===== src/rtl/lcd_bus_monitor.sv =====
// Passive monitor for an HD44780-style LCD write bus: keeps a 2x16 character shadow plus cursor/display state.
// Build option: define LCDMON_ERRCNT_EN to get a saturating dropped-event counter on err_count.
module lcd_bus_monitor #(
  parameter int         SYNC_STAGES = 2,
  parameter logic [7:0] BLANK_CHAR  = 8'h20
) (
  input  logic       clk_4MHz,
  input  logic       rst,
  input  logic [7:0] data,
  input  logic       lcd_e,
  input  logic       lcd_rs,
  input  logic       lcd_rw,
  input  logic [4:0] rd_addr,
  output logic [7:0] rd_char,
  output logic [6:0] cursor_addr,
  output logic       display_on,
  output logic       cursor_on,
  output logic       busy,
  output logic       write_strobe,
  output logic       cmd_strobe,
  output logic       err_overrun,
  output logic [7:0] err_count
);

  localparam int LAST = SYNC_STAGES - 1;

  typedef enum logic {ST_IDLE, ST_CLEAR} state_t;

  logic [SYNC_STAGES-1:0]      e_sync_q, rs_sync_q, rw_sync_q;
  logic [SYNC_STAGES-1:0][7:0] data_sync_q;
  logic                        e_last_q;

  // NOTE: sequential state uses <= so every flop samples pre-edge values; = here would collapse the sync chain.
  always_ff @(posedge clk_4MHz or posedge rst) begin
    if (rst) begin
      e_sync_q    <= '0;
      rs_sync_q   <= '0;
      rw_sync_q   <= '0;
      data_sync_q <= '0;
      e_last_q    <= 1'b0;
    end else begin
      e_sync_q    <= {e_sync_q[SYNC_STAGES-2:0], lcd_e};
      rs_sync_q   <= {rs_sync_q[SYNC_STAGES-2:0], lcd_rs};
      rw_sync_q   <= {rw_sync_q[SYNC_STAGES-2:0], lcd_rw};
      data_sync_q <= {data_sync_q[SYNC_STAGES-2:0], data};
      e_last_q    <= e_sync_q[LAST];
    end
  end

  logic       bus_event;
  logic       rs_s;
  logic [7:0] data_s;

  // Reads (rw = 1) are not events at all, so they can never count as drops.
  assign bus_event = e_last_q & ~e_sync_q[LAST] & ~rw_sync_q[LAST];
  assign rs_s      = rs_sync_q[LAST];
  assign data_s    = data_sync_q[LAST];

  function automatic logic [6:0] step_addr(input logic [6:0] a, input logic inc);
    if (inc) begin
      case (a)
        7'h27:   return 7'h40;
        7'h67:   return 7'h00;
        default: return a + 7'd1;
      endcase
    end else begin
      case (a)
        7'h40:   return 7'h27;
        7'h00:   return 7'h67;
        default: return a - 7'd1;
      endcase
    end
  endfunction

  state_t     state_q, state_d;
  logic [6:0] addr_q, addr_d;
  logic       id_q, id_d;
  logic       disp_q, disp_d;
  logic       cur_q, cur_d;
  logic [4:0] clr_idx_q, clr_idx_d;
  logic       ws_q, ws_d;
  logic       cs_q, cs_d;
  logic       err_q, err_d;
  logic       drop;
  logic       sh_we;
  logic [4:0] sh_idx;
  logic [7:0] sh_wdata;

  // NOTE: every output of this block gets a default first, so no path can infer a latch.
  always_comb begin
    state_d   = state_q;
    addr_d    = addr_q;
    id_d      = id_q;
    disp_d    = disp_q;
    cur_d     = cur_q;
    clr_idx_d = clr_idx_q;
    ws_d      = 1'b0;
    cs_d      = 1'b0;
    drop      = 1'b0;
    sh_we     = 1'b0;
    sh_idx    = '0;
    sh_wdata  = BLANK_CHAR;

    case (state_q)
      ST_IDLE: begin
        if (bus_event) begin
          if (rs_s) begin
            if (addr_q[5:4] == 2'b00) begin
              sh_we    = 1'b1;
              sh_idx   = {addr_q[6], addr_q[3:0]};
              sh_wdata = data_s;
              ws_d     = 1'b1;
            end
            addr_d = step_addr(addr_q, id_q);
          end else begin
            cs_d = 1'b1;
            casez (data_s)
              8'b1???????: addr_d = data_s[6:0];
              8'b01??????,
              8'b001?????,
              8'b0001????: ;
              8'b00001???: begin
                disp_d = data_s[2];
                cur_d  = data_s[1];
              end
              8'b000001??: id_d = data_s[1];
              8'b0000001?: addr_d = '0;
              8'b00000001: begin
                addr_d    = '0;
                id_d      = 1'b1;
                clr_idx_d = '0;
                state_d   = ST_CLEAR;
              end
              default: ;
            endcase
          end
        end
      end
      ST_CLEAR: begin
        sh_we     = 1'b1;
        sh_idx    = clr_idx_q;
        clr_idx_d = clr_idx_q + 5'd1;
        if (clr_idx_q == 5'd31) state_d = ST_IDLE;
        drop = bus_event;
      end
      default: state_d = ST_IDLE;
    endcase

    err_d = err_q | drop;
  end

  always_ff @(posedge clk_4MHz or posedge rst) begin
    if (rst) begin
      state_q   <= ST_IDLE;
      addr_q    <= '0;
      id_q      <= 1'b1;
      disp_q    <= 1'b0;
      cur_q     <= 1'b0;
      clr_idx_q <= '0;
      ws_q      <= 1'b0;
      cs_q      <= 1'b0;
      err_q     <= 1'b0;
    end else begin
      state_q   <= state_d;
      addr_q    <= addr_d;
      id_q      <= id_d;
      disp_q    <= disp_d;
      cur_q     <= cur_d;
      clr_idx_q <= clr_idx_d;
      ws_q      <= ws_d;
      cs_q      <= cs_d;
      err_q     <= err_d;
    end
  end

  logic [7:0] shadow_q [32];
  logic [7:0] rd_char_q;

  // NOTE: the shadow is a flop array with async reset, not RAM, because reset must show a blank display at once.
  always_ff @(posedge clk_4MHz or posedge rst) begin
    if (rst) begin
      for (int i = 0; i < 32; i++) shadow_q[i] <= BLANK_CHAR;
      rd_char_q <= BLANK_CHAR;
    end else begin
      if (sh_we) shadow_q[sh_idx] <= sh_wdata;
      rd_char_q <= shadow_q[rd_addr];
    end
  end

`ifdef LCDMON_ERRCNT_EN
  logic [7:0] err_cnt_q;

  always_ff @(posedge clk_4MHz or posedge rst) begin
    if (rst) begin
      err_cnt_q <= '0;
    end else if (drop && (err_cnt_q != 8'hFF)) begin
      err_cnt_q <= err_cnt_q + 8'd1;
    end
  end

  assign err_count = err_cnt_q;
`else
  assign err_count = 8'h00;
`endif

  assign rd_char      = rd_char_q;
  assign cursor_addr  = addr_q;
  assign display_on   = disp_q;
  assign cursor_on    = cur_q;
  assign busy         = (state_q == ST_CLEAR);
  assign write_strobe = ws_q;
  assign cmd_strobe   = cs_q;
  assign err_overrun  = err_q;

endmodule


===== config.mk =====
export PLATFORM = asap7
export DESIGN_NAME = lcd_bus_monitor
export DESIGN_NICKNAME = d
export VERILOG_FILES = /design/src/rtl/lcd_bus_monitor.sv
export SDC_FILE = /design/constraint.sdc
export NUM_CORES = 1
export LEC_CHECK = 0
export ABC_AREA = 1
export BUFFER_PORTS_ARGS = -buffer_cell BUFx4_ASAP7_75t_R
export CAP_MARGIN = 10
export CORE_UTILIZATION = 50
export CORNER = BC
export DETAILED_ROUTE_END_ITERATION = 10
export GPL_TIMING_DRIVEN = 0
export PLACE_DENSITY = 0.66
export SYNTH_ARGS = -nofsm -noshare
export SYNTH_HDL_FRONTEND = slang
export SYNTH_SLANG_ARGS = --single-unit

===== constraint.sdc =====
# times in ps, capacitances in fF
create_clock -name clk_4MHz -period 1840 [get_ports clk_4MHz]
set_clock_uncertainty 20 [all_clocks]
set_input_delay 184 -clock clk_4MHz [delete_from_list [all_inputs] [get_ports clk_4MHz]]
set_output_delay 184 -clock clk_4MHz [all_outputs]
set_load 3 [all_outputs]

==> metrics.md, run 1 <==
| Metric | Value |
|---|---|
| Biggest area consumer among synthesized cells | `DFFASRHQNx1` |
| CTS Buffer Depth | `3` |
| Crit start category | `flip-flop` |
| DP Cell Count | `2664` |
| First-pass GRT wire length | `11600 um` |
| Vias in the first global route | `18400` |
| Least-Margin Pin Slew | `131 ps` |
| Fin Setup TNS | `0 ps` |
| Area grow syn2layout | `10.7%` |
| Ant diodes | `0` |
| Outcome | `finished clean` |
| Commonest non-fill, non-tap cell in the layout | `INVx1` |
| DR iter-0 viols | `471` |
| Syn_area_per_cell | `0.140 um^2` |
| Filler Cell Count | `3145` |
| Clock latency on the worst-skew pair | `73 ps` |
| Kind of critical path | `flip-flop to output port` |
| Row count | `90` |
| Critical Path Fanout Max | `8` |
| Die ar. | `696 um^2` |
| Final-report max-slew violation count | `0` |
| CTS Hold Bufs | `0` |
| Buffers added on ports | `35` |
| # nets final | `2523` |
| Fin crit period | `405 ps` |
| Cell Area, Synth | `297 um^2` |
| Hold endpoint | `data_s[0]` |
| Required time worst endpoint | `1636 ps` |
| Slew HR | `0.591` |
| Power Density | `1370 mW/mm^2` |
| Drt total wl | `8000 um` |
| IO Pins | `47` |
| Worst hold start | `data_sync_q[0]` |
| Max Cap Violations | `0` |
| Clock-pin transition on the worst setup and hold timing paths | `14 ps` |
| Internal power | `0.287 mW` |
| Multi-input gate area | `150 um^2` |
| Comb power frac | `0.209` |
| Die Y | `26.4 um` |
| # Post-CTS Setup Buffers | `0` |
| Total track usage | `0.137` |
| Crit share post-route | `0.220` |
| Yosys reg bits | `306` |
| Sequential Area | `116 um^2` |
| Top cells by area, synth | `DFFASRHQNx1, OAI21x1, NAND3x1` |
| Worst r2r src | `rs_sync_q[1]` |
| Final setup viols | `0` |
| CTS buffer count | `19` |
| Initial core utilization | `0.502` |
| Leak pwr | `160 nW` |
| Largest net degree at the start of global routing | `55` |
| DR WL/cell | `2.97 um` |
| Fin Hold WS | `9.05 ps` |
| RSZ-0062 raised after global routing | `false` |
| Cells after synthesis | `2131` |
| Initial DRT Pass Iterations | `4` |
| Sequential power share | `0.348` |
| Core Area | `592 um^2` |
| CTS tree | `built` |
| Yosys cell types | `38` |
| Vias per cell | `7.79` |
| Routed Antenna Nets | `0` |
| Net switching fraction of the power | `0.364` |
| Worst R2R End | `shadow_q[16]` |
| Clock Sinks | `306` |
| Overflow after GRT | `0` |
| M3 wire length | `3990 um` |
| Most frequent cells in the layout | `INVx1, DFFASRHQNx1, TIEHIx1` |
| Peak supply drop | `0.963 mV` |
| Post-DP HPWL | `5900 um` |
| Warnings, synthesis | `1` |
| Final std cells w/o fill | `2696` |
| Clock share of power | `0.443` |
| Worst Hold Depth | `1` |
| HP Class | `flip-flop to flip-flop` |
| DRT M2 WL | `2810 um` |
| WP data arrival | `201 ps` |
| Sequential cell area fraction in the yosys report | `0.390` |
| Share of the synthesized area in the top cell type | `0.390` |
| Clock H-tree levels | `1` |
| DRC | `0` |
| Share of layout cells above drive strength 1 | `0.148` |
| Die Span X | `26.4 um` |
| Crit. End Element | `output port` |
| DR WL M4 | `960 um` |
| Final GP Congestion | `0.638` |
| Fmax | `2470 MHz` |
| CTS Root Cell | `BUFx8` |
| Final Hold Fails | `0` |
| Worst Reg-to-Reg Cells | `10` |
| CTS resizes | `0` |
| Sw power | `0.164 mW` |
| Flop2flop setup slack | `1531 ps` |
| Via Count | `21000` |
## worst max-delay path by stage
stage | from | cells past startpoint | endpoint
after CTS | cursor_addr[2] | 2 | cursor_addr[2]
after global routing | cursor_addr[2] | 2 | cursor_addr[2]
after floorplan | rst | 1 | id_q
after global placement | rst | 2 | shadow_q[85]
final | cursor_addr[2] | 2 | cursor_addr[2]
after detailed placement | rd_addr[0] | 9 | rd_char[4]
## cell families (layout without fill, tap and decap cells)
| family | count (synthesis) | after routing | share of synthesized area |
|---|---|---|---|
| flip-flops | 306 | 306 | 0.390 |
| XOR/XNOR | 2 | 2 | 0.00108 |
| AND/OR/NAND/NOR | 636 | 636 | 0.256 |
| buffers and inverters | 518 | 591 | 0.104 |
| other | 2 | 314 | 0.000294 |
| AO/OA/AOI/OAI | 667 | 667 | 0.249 |
## sequential cells by signal, summed over array words and instances, names as in the netlist
signal        flops
write_strobe      1
data_s            8
id_q              1
display_on        1
clr_idx_q         5
cursor_on         1
data_sync_q       8
rd_char           8
busy              1
e_last_q          1
cursor_addr       7
e_sync_q          2
rs_sync_q         2
shadow_q        256
rw_sync_q         2
cmd_strobe        1
err_overrun       1
## synth_stat cells (all sizes together)
library cell and number:
TIELO 1, BUF 196, TIEHI 1, AO22 1, AND4 2, XOR2 1, OAI22 11, AO21 111
AOI22 1, OA211 1, AO32 1, OR2 1, OR3 1, OA21 70, DFFASRHQN 306, INV 322
XNOR2 1, AND3 7, NOR3 69, NAND2 237, AND2 14, AOI21 192, OR4 1, NAND3 200
OAI21 279, NOR2 104
## metrics by stage
step / power, mW / area, um^2 / worst slack, ps / utilization
3_5_place_dp: 0.254 / 322 / 1436 / 0.544
3_3_place_gp: 0.253 / 320 / 508 / 0.540
5_1_grt: 0.463 / 329 / 1427 / 0.556
2_1_floorplan: 0.235 / 311 / 809 / -
6_report: 0.452 / 329 / 1435 / 0.556
4_1_cts: 0.452 / 329 / 1433 / 0.556
## layout make-up
| cell class | instances | area share |
|---|---|---|
| multi-input cells | 1305 | 0.457 |
| flip-flops and latches | 306 | 0.352 |
| plain buffers | 196 | 0.0505 |
| inverters | 322 | 0.0432 |
| tie cells | 314 | 0.0417 |
| clock buffers | 26 | 0.0205 |
| repair buffers | 41 | 0.0167 |
| well taps | 180 | 0.0159 |
| clock inverters | 6 | 0.00244 |
## worst max-delay path, stage by stage (launching register included)
cell         delay (ps)
DFFASRHQNx1          56
INVx1                39
BUFx4                32
## per-layer routing
metal | GRT usage | vias up | share of wire
M6 | 0 | 2 | 0
M2 | 0.327 | 12100 | 0.35
M1 | - | 7279 | -
M7 | 0 | - | 0.00075
M3 | 0.284 | 1482 | 0.50
M4 | 0.0296 | 145 | 0.12
M5 | 0.0271 | 3 | 0.029
## power by group through the flow
| stage | registers, mW | logic [mW] | clock network, mW |
|---|---|---|---|
| 3_5_place_dp | 0.161 | 0.0934 | 0 |
| 6_report | 0.157 | 0.0943 | 0.200 |
| 3_3_place_gp | 0.162 | 0.0911 | 0 |
| 4_1_cts | 0.157 | 0.0935 | 0.201 |
| 2_1_floorplan | 0.161 | 0.0739 | 0 |
| 5_1_grt | 0.157 | 0.0978 | 0.208 |
(Power assumes the default switching activity.)
==> run 2: changes to the inputs <==
==> constraint.sdc (replaced) <==
# times in ps, capacitances in fF
create_clock -name clk_4MHz -period 423 [get_ports clk_4MHz]
set_clock_uncertainty 20 [all_clocks]
set_input_delay 42.3 -clock clk_4MHz [delete_from_list [all_inputs] [get_ports clk_4MHz]]
set_output_delay 42.3 -clock clk_4MHz [all_outputs]
set_load 3 [all_outputs]
==> run 2 against run 1 <==
Effect of this change: clock power grew to 4.3 times the previous value; non-clock buffer count increased by 63; die area unchanged; sequential share of layout area decreased by 0.39 points; count of clock-buffer cells in the layout shrank 2; register-to-register slack worse by 1400 ps; wire length increased by 2.7%; utilization is 0.63 points higher; largest cell class unchanged.
==> metrics.md, run 2 (synthesis results as in run 1) <==
| Metric | Value |
|---|---|
| Crit. End Element | `flip-flop` |
| Share of layout cells above drive strength 1 | `0.169` |
| Final instance area | `333 um^2` |
| Filler Cell Count | `3180` |
| Final GP Congestion | `0.621` |
| Buffers added on ports | `35` |
| Die Span X | `26.4 um` |
| Least-Margin Pin Slew | `292 ps` |
| Post-DP HPWL | `5840 um` |
| Sequential Area | `116 um^2` |
| Total track usage | `0.140` |
| CTS tree | `built` |
| Clock Sinks | `306` |
| Ant diodes | `0` |
| First-pass GRT wire length | `11800 um` |
| CTS resizes | `0` |
| Crit start category | `flip-flop` |
| Slew HR | `0.0888` |
| Leak pwr | `161 nW` |
| Routed Antenna Nets | `0` |
| Final Hold Fails | `0` |
| Vias per cell | `7.76` |
| CTS buffer count | `18` |
| Critical Path Fanout Max | `10` |
| Outcome | `finished clean` |
| Fin crit period | `316 ps` |
| Overflow after GRT | `0` |
| Final setup viols | `0` |
| Die ar. | `696 um^2` |
| Biggest register | `shadow_q` |
| Kind of critical path | `flip-flop to flip-flop` |
| Vias in the first global route | `18600` |
| Peak supply drop | `3.39 mV` |
| DR iter-0 viols | `500` |
| Post-DP Area | `321 um^2` |
| Clock latency on the worst-skew pair | `71 ps` |
| Crit share post-route | `0.747` |
| HP Class | `input pin to flip-flop` |
| IO Pins | `47` |
| Drt total wl | `8210 um` |
| Most frequent cells in the layout | `INVx1, DFFASRHQNx1, TIEHIx1` |
| Clock-pin transition on the worst setup and hold timing paths | `17 ps` |
| Core Area | `592 um^2` |
| CTS Hold Bufs | `66` |
| Fin Setup TNS | `0 ps` |
| Initial core utilization | `0.502` |
| Number of flip-flops in the largest register | `256` |
| Multi-input gate area | `150 um^2` |
| Largest net degree at the start of global routing | `90` |
| Area grow syn2layout | `12.0%` |
| RSZ-0062 raised after global routing | `false` |
| Max Cap Violations | `0` |
| Commonest non-fill, non-tap cell in the layout | `INVx1` |
| Die Y | `26.4 um` |
| CTS Buffer Depth | `3` |
| # Post-CTS Setup Buffers | `0` |
| WP data arrival | `347 ps` |
| Fmax | `3160 MHz` |
| Final-report max-slew violation count | `0` |
| Initial DRT Pass Iterations | `4` |
| DR WL/cell | `2.98 um` |
| Clock H-tree levels | `1` |
| Required time worst endpoint | `454 ps` |
| Power Density | `5890 mW/mm^2` |
| Row count | `90` |
| # nets final | `2585` |
| Via Count | `21400` |
| CTS Root Cell | `BUFx8` |
| DRC | `0` |
-- run 2: changes by cell type in the layout (fill, tap and decap cells not counted) --
cell	before	now
BUFx8	7	6
INVx3	4	6
CKINVDCx5p33	0	1
CKINVDCx8	1	0
BUFx2	103	168
INVx5	1	0
INVx4	2	3
BUFx16f	22	19
-- run 2: stage by stage --
stage	utilization	total power [mW]	instances	hold slack (ps)	worst slack [ps]
2_1_floorplan	-	1.02	2443	10.8	79.6
3_3_place_gp	0.540	1.10	2658	11.1	-79.4
3_5_place_dp	0.542	1.10	2661	11.3	118
4_1_cts	0.563	1.96	2759	0.0683	110
5_1_grt	0.563	2.01	2759	2.82	97.4
6_report	0.563	1.96	2759	4.81	107
-- run 2: area by class of cell --
class,instances,area share
plain buffers,196,0.0499
clock buffers,24,0.0195
clock inverters,8,0.00258
inverters,322,0.0430
multi-input cells,1305,0.452
flip-flops and latches,306,0.348
well taps,180,0.0158
tie cells,314,0.0412
repair buffers,104,0.0281
-- run 2: routing by layer --
metal / wire length, um / vias up / GRT usage
M1: - / 7403 / -
M2: 2830 / 12300 / 0.335
M3: 4150 / 1601 / 0.292
M4: 1040 / 128 / 0.0315
M5: 185 / 4 / 0.0233
M6: 2 / 2 / 0
M7: 6 / - / 0
-- run 2: final timing paths --
kind,start,to,slack (ps),depth (start not counted)
min in group asynchronous,rst,rd_char[2],13,5
hold / removal,data[6],data_sync_q[6],5,5
max in group asynchronous,rst,shadow_q[77],170,7
setup / recovery,rs_sync_q[1],shadow_q[52],107,10
hold reg to reg,e_sync_q[0],e_sync_q[1],11,1
setup reg to reg,rs_sync_q[1],shadow_q[52],107,10
-- run 2: where the power goes --
| group | leakage, nW | switching [mW] | internal, mW |
|---|---|---|---|
| registers | 31.1 | 0.0216 | 0.661 |
| logic | 123 | 0.284 | 0.140 |
| clock network | 6.87 | 0.416 | 0.439 |
| total | 161 | 0.722 | 1.24 |
-- run 2: critical path, cell delays in order, from the launching register on --
cell,delay (ps)
DFFASRHQNx1,62
INVx1,16
AND3x1,29
NAND2x2,11
BUFx6f,19
OAI21x1,19
NOR2x1,19
INVx2,26
BUFx2,39
OAI21x1,11
NAND2x1,11
==> run 3: changes to the inputs <==
==> constraint.sdc (replaced) <==
# times in ps, capacitances in fF
create_clock -name clk_4MHz -period 298 [get_ports clk_4MHz]
set_clock_uncertainty 20 [all_clocks]
set_input_delay 29.8 -clock clk_4MHz [delete_from_list [all_inputs] [get_ports clk_4MHz]]
set_output_delay 29.8 -clock clk_4MHz [all_outputs]
set_load 3 [all_outputs]
==> run 3 against run 2 <==
Effect of this change: register-to-register slack worse by 110 ps; worst setup slack lost 110 ps; global-route usage barely moved; count of clock-buffer cells in the layout grew 1; total power up 44%; sequential power grew 42%; utilization rose by 0.61 points; hold slack lost 1.8 ps; clock power is 45% higher; critical path depth did not move; sequential cell count unchanged; combinational power is 45% higher; highest routed layer is now M5.
==> metrics.md, run 3 (synthesis results as in run 1) <==
| Metric | Value |
|---|---|
| Crit share post-route | `0.997` |
| First-pass GRT wire length | `11800 um` |
| Crit path buf inv count | `2` |
| # nets final | `2600` |
| Die Y | `26.4 um` |
| Max Cap Violations | `0` |
| DRC | `0` |
| Final instance area | `337 um^2` |
| Sequential power share | `0.343` |
| CTS buffer count | `19` |
| M3 wire length | `4190 um` |
| Row count | `90` |
| Internal power | `1.79 mW` |
| CTS Root Cell | `BUFx8` |
| Filler Cell Count | `3175` |
| Net switching fraction of the power | `0.367` |
| Worst Reg-to-Reg Cells | `10` |
| Crit-path cells | `NAND2x2, NOR2x1, NAND2x1, NOR2x2, AOI21x1, BUFx3, NOR3x1, BUFx3, NAND3x1, NAND2x1` |
| Crit. End Element | `flip-flop` |
| Fin Setup TNS | `0 ps` |
| HP Class | `input pin to flip-flop` |
| Share of layout cells above drive strength 1 | `0.174` |
| Commonest non-fill, non-tap cell in the layout | `INVx1` |
| Die ar. | `696 um^2` |
| Least-Margin Pin Slew | `259 ps` |
| Slew HR | `0.191` |
| Leak pwr | `167 nW` |
| Final setup viols | `0` |
| Worst r2r src | `e_sync_q[1]` |
| Setup crit end | `shadow_q[193]` |
| Crit path largest cell delay | `50 ps` |
| Final Hold Fails | `0` |
| Flop2flop setup slack | `0.9 ps` |
| Vias per cell | `7.74` |
| Outcome | `finished clean` |
| Most frequent cells in the layout | `INVx1, DFFASRHQNx1, TIEHIx1` |
| Final worst slack | `0.896 ps` |
| Buffers added on ports | `35` |
| Via Count | `21500` |
| Clock Sinks | `306` |
| CTS Buffer Depth | `3` |
| Peak supply drop | `4.25 mV` |
| Dpl ws | `-9.56 ps` |
| Initial core utilization | `0.502` |
| Required time worst endpoint | `338 ps` |
| Clock H-tree levels | `1` |
| Post-DP HPWL | `5840 um` |
| Core Area | `592 um^2` |
| Number of flip-flops in the largest register | `256` |
| Overflow after GRT | `0` |
| RSZ-0062 raised after global routing | `true` |
| Vias in the first global route | `18700` |
| Ant diodes | `0` |
| Crit path depth | `10` |
| Biggest register | `shadow_q` |
| Sw power | `1.03 mW` |
| Total track usage | `0.140` |
| Clock-pin transition on the worst setup and hold timing paths | `16 ps` |
| CP Launch Point | `e_sync_q[1]` |
| Largest net degree at the start of global routing | `113` |
| Crit start category | `flip-flop` |
| Worst path top cell family by delay | `simple AND/OR/NAND/NOR gates` |
| Initial DRT Pass Iterations | `5` |
| Area grow syn2layout | `13.2%` |
| Final std cells w/o fill | `2773` |
| Die Span X | `26.4 um` |
| CTS tree | `built` |
| Clock latency on the worst-skew pair | `71 ps` |
| Final GP Congestion | `0.623` |
| Critical Path Fanout Max | `10` |
| Worst R2R End | `shadow_q[193]` |
| DR iter-0 viols | `514` |
| IO Pins | `47` |
| Drt total wl | `8210 um` |
| Post-DP Area | `321 um^2` |
| WP data arrival | `337 ps` |
| Routed Antenna Nets | `0` |
| Clock share of power | `0.439` |
| Fmax | `3370 MHz` |
| Power Density | `8390 mW/mm^2` |
| Kind of critical path | `flip-flop to flip-flop` |
| Slowest CP cell | `DFFASRHQNx1` |
| Fin Hold WS | `3.05 ps` |
| DR WL M4 | `975 um` |
| DP Cell Count | `2661` |
| Fin crit period | `297 ps` |
| DR WL/cell | `2.96 um` |
| Final-report max-slew violation count | `0` |
| DRT M2 WL | `2900 um` |
| Comb power frac | `0.218` |
run 3: changes by cell type in the layout (fill, tap and decap cells not counted), moves of 2 or more:
cell	previous run	this run
BUFx3	71	67
BUFx12f	0	2
BUFx2	168	163
BUFx4f	13	20
BUFx6f	9	22
BUFx24	0	2
run 3: worst min-delay path by stage:
stage	startpoint	to	depth (start not counted)
after floorplan	data[0]	data_sync_q[0]	0
after global placement	data_sync_q[7]	data_s[7]	1
after detailed placement	data_sync_q[3]	data_s[3]	1
after CTS	rst	shadow_q[29]	6
after global routing	lcd_rw	rw_sync_q[0]	6
final	data[4]	data_sync_q[4]	6
run 3: layout make-up:
class | instances | area (um^2) | share of cell area
clock inverter | 7 | 0.860 | 0.00256
multi-input combinational | 1305 | 151 | 0.448
sequential | 306 | 116 | 0.345
tie | 314 | 13.7 | 0.0408
clock buffer | 25 | 6.66 | 0.0198
timing repair buffer | 118 | 11.0 | 0.0326
inverter | 322 | 14.3 | 0.0426
tap | 180 | 5.25 | 0.0156
buffer | 196 | 18.1 | 0.0537
run 3: power groups by stage:
| stage | clock (mW) | combinational [mW] | sequential, mW |
|---|---|---|---|
| 5_1_grt | 1.29 | 0.636 | 0.971 |
| 3_5_place_dp | 0 | 0.575 | 0.993 |
| 2_1_floorplan | 0 | 0.456 | 0.990 |
| 4_1_cts | 1.24 | 0.599 | 0.971 |
| 6_report | 1.24 | 0.615 | 0.970 |
| 3_3_place_gp | 0 | 0.565 | 0.995 |
run 3: worst min-delay path, stage by stage:
cell and delay [ps]:
BUFx2 11, BUFx2 12, BUFx2 12, BUFx4 17, BUFx2 12, BUFx2 12
run 3: routing by layer:
layer,up-vias,track usage,share of wire
M7,-,0,0
M2,12400,0.338,0.35
M1,7431,-,-
M6,0,0,0
M3,1540,0.297,0.51
M4,114,0.0268,0.12
M5,0,0.0176,0.017
run 3: timing repair:
item,4_1_cts,5_1_grt
resized for setup,1,56
hold buffers,74,1
hold endpoints to repair,171,1
setup buffers,1,3
pin swaps,0,2
endpoints found under the setup margin,153,201
run 3: metrics by stage:
stage | utilization | power (mW)
CTS | 0.564 | 2.81
detailed placement | 0.542 | 1.57
floorplan | - | 1.45
finish | 0.569 | 2.82
global placement | 0.540 | 1.56
global route | 0.569 | 2.89
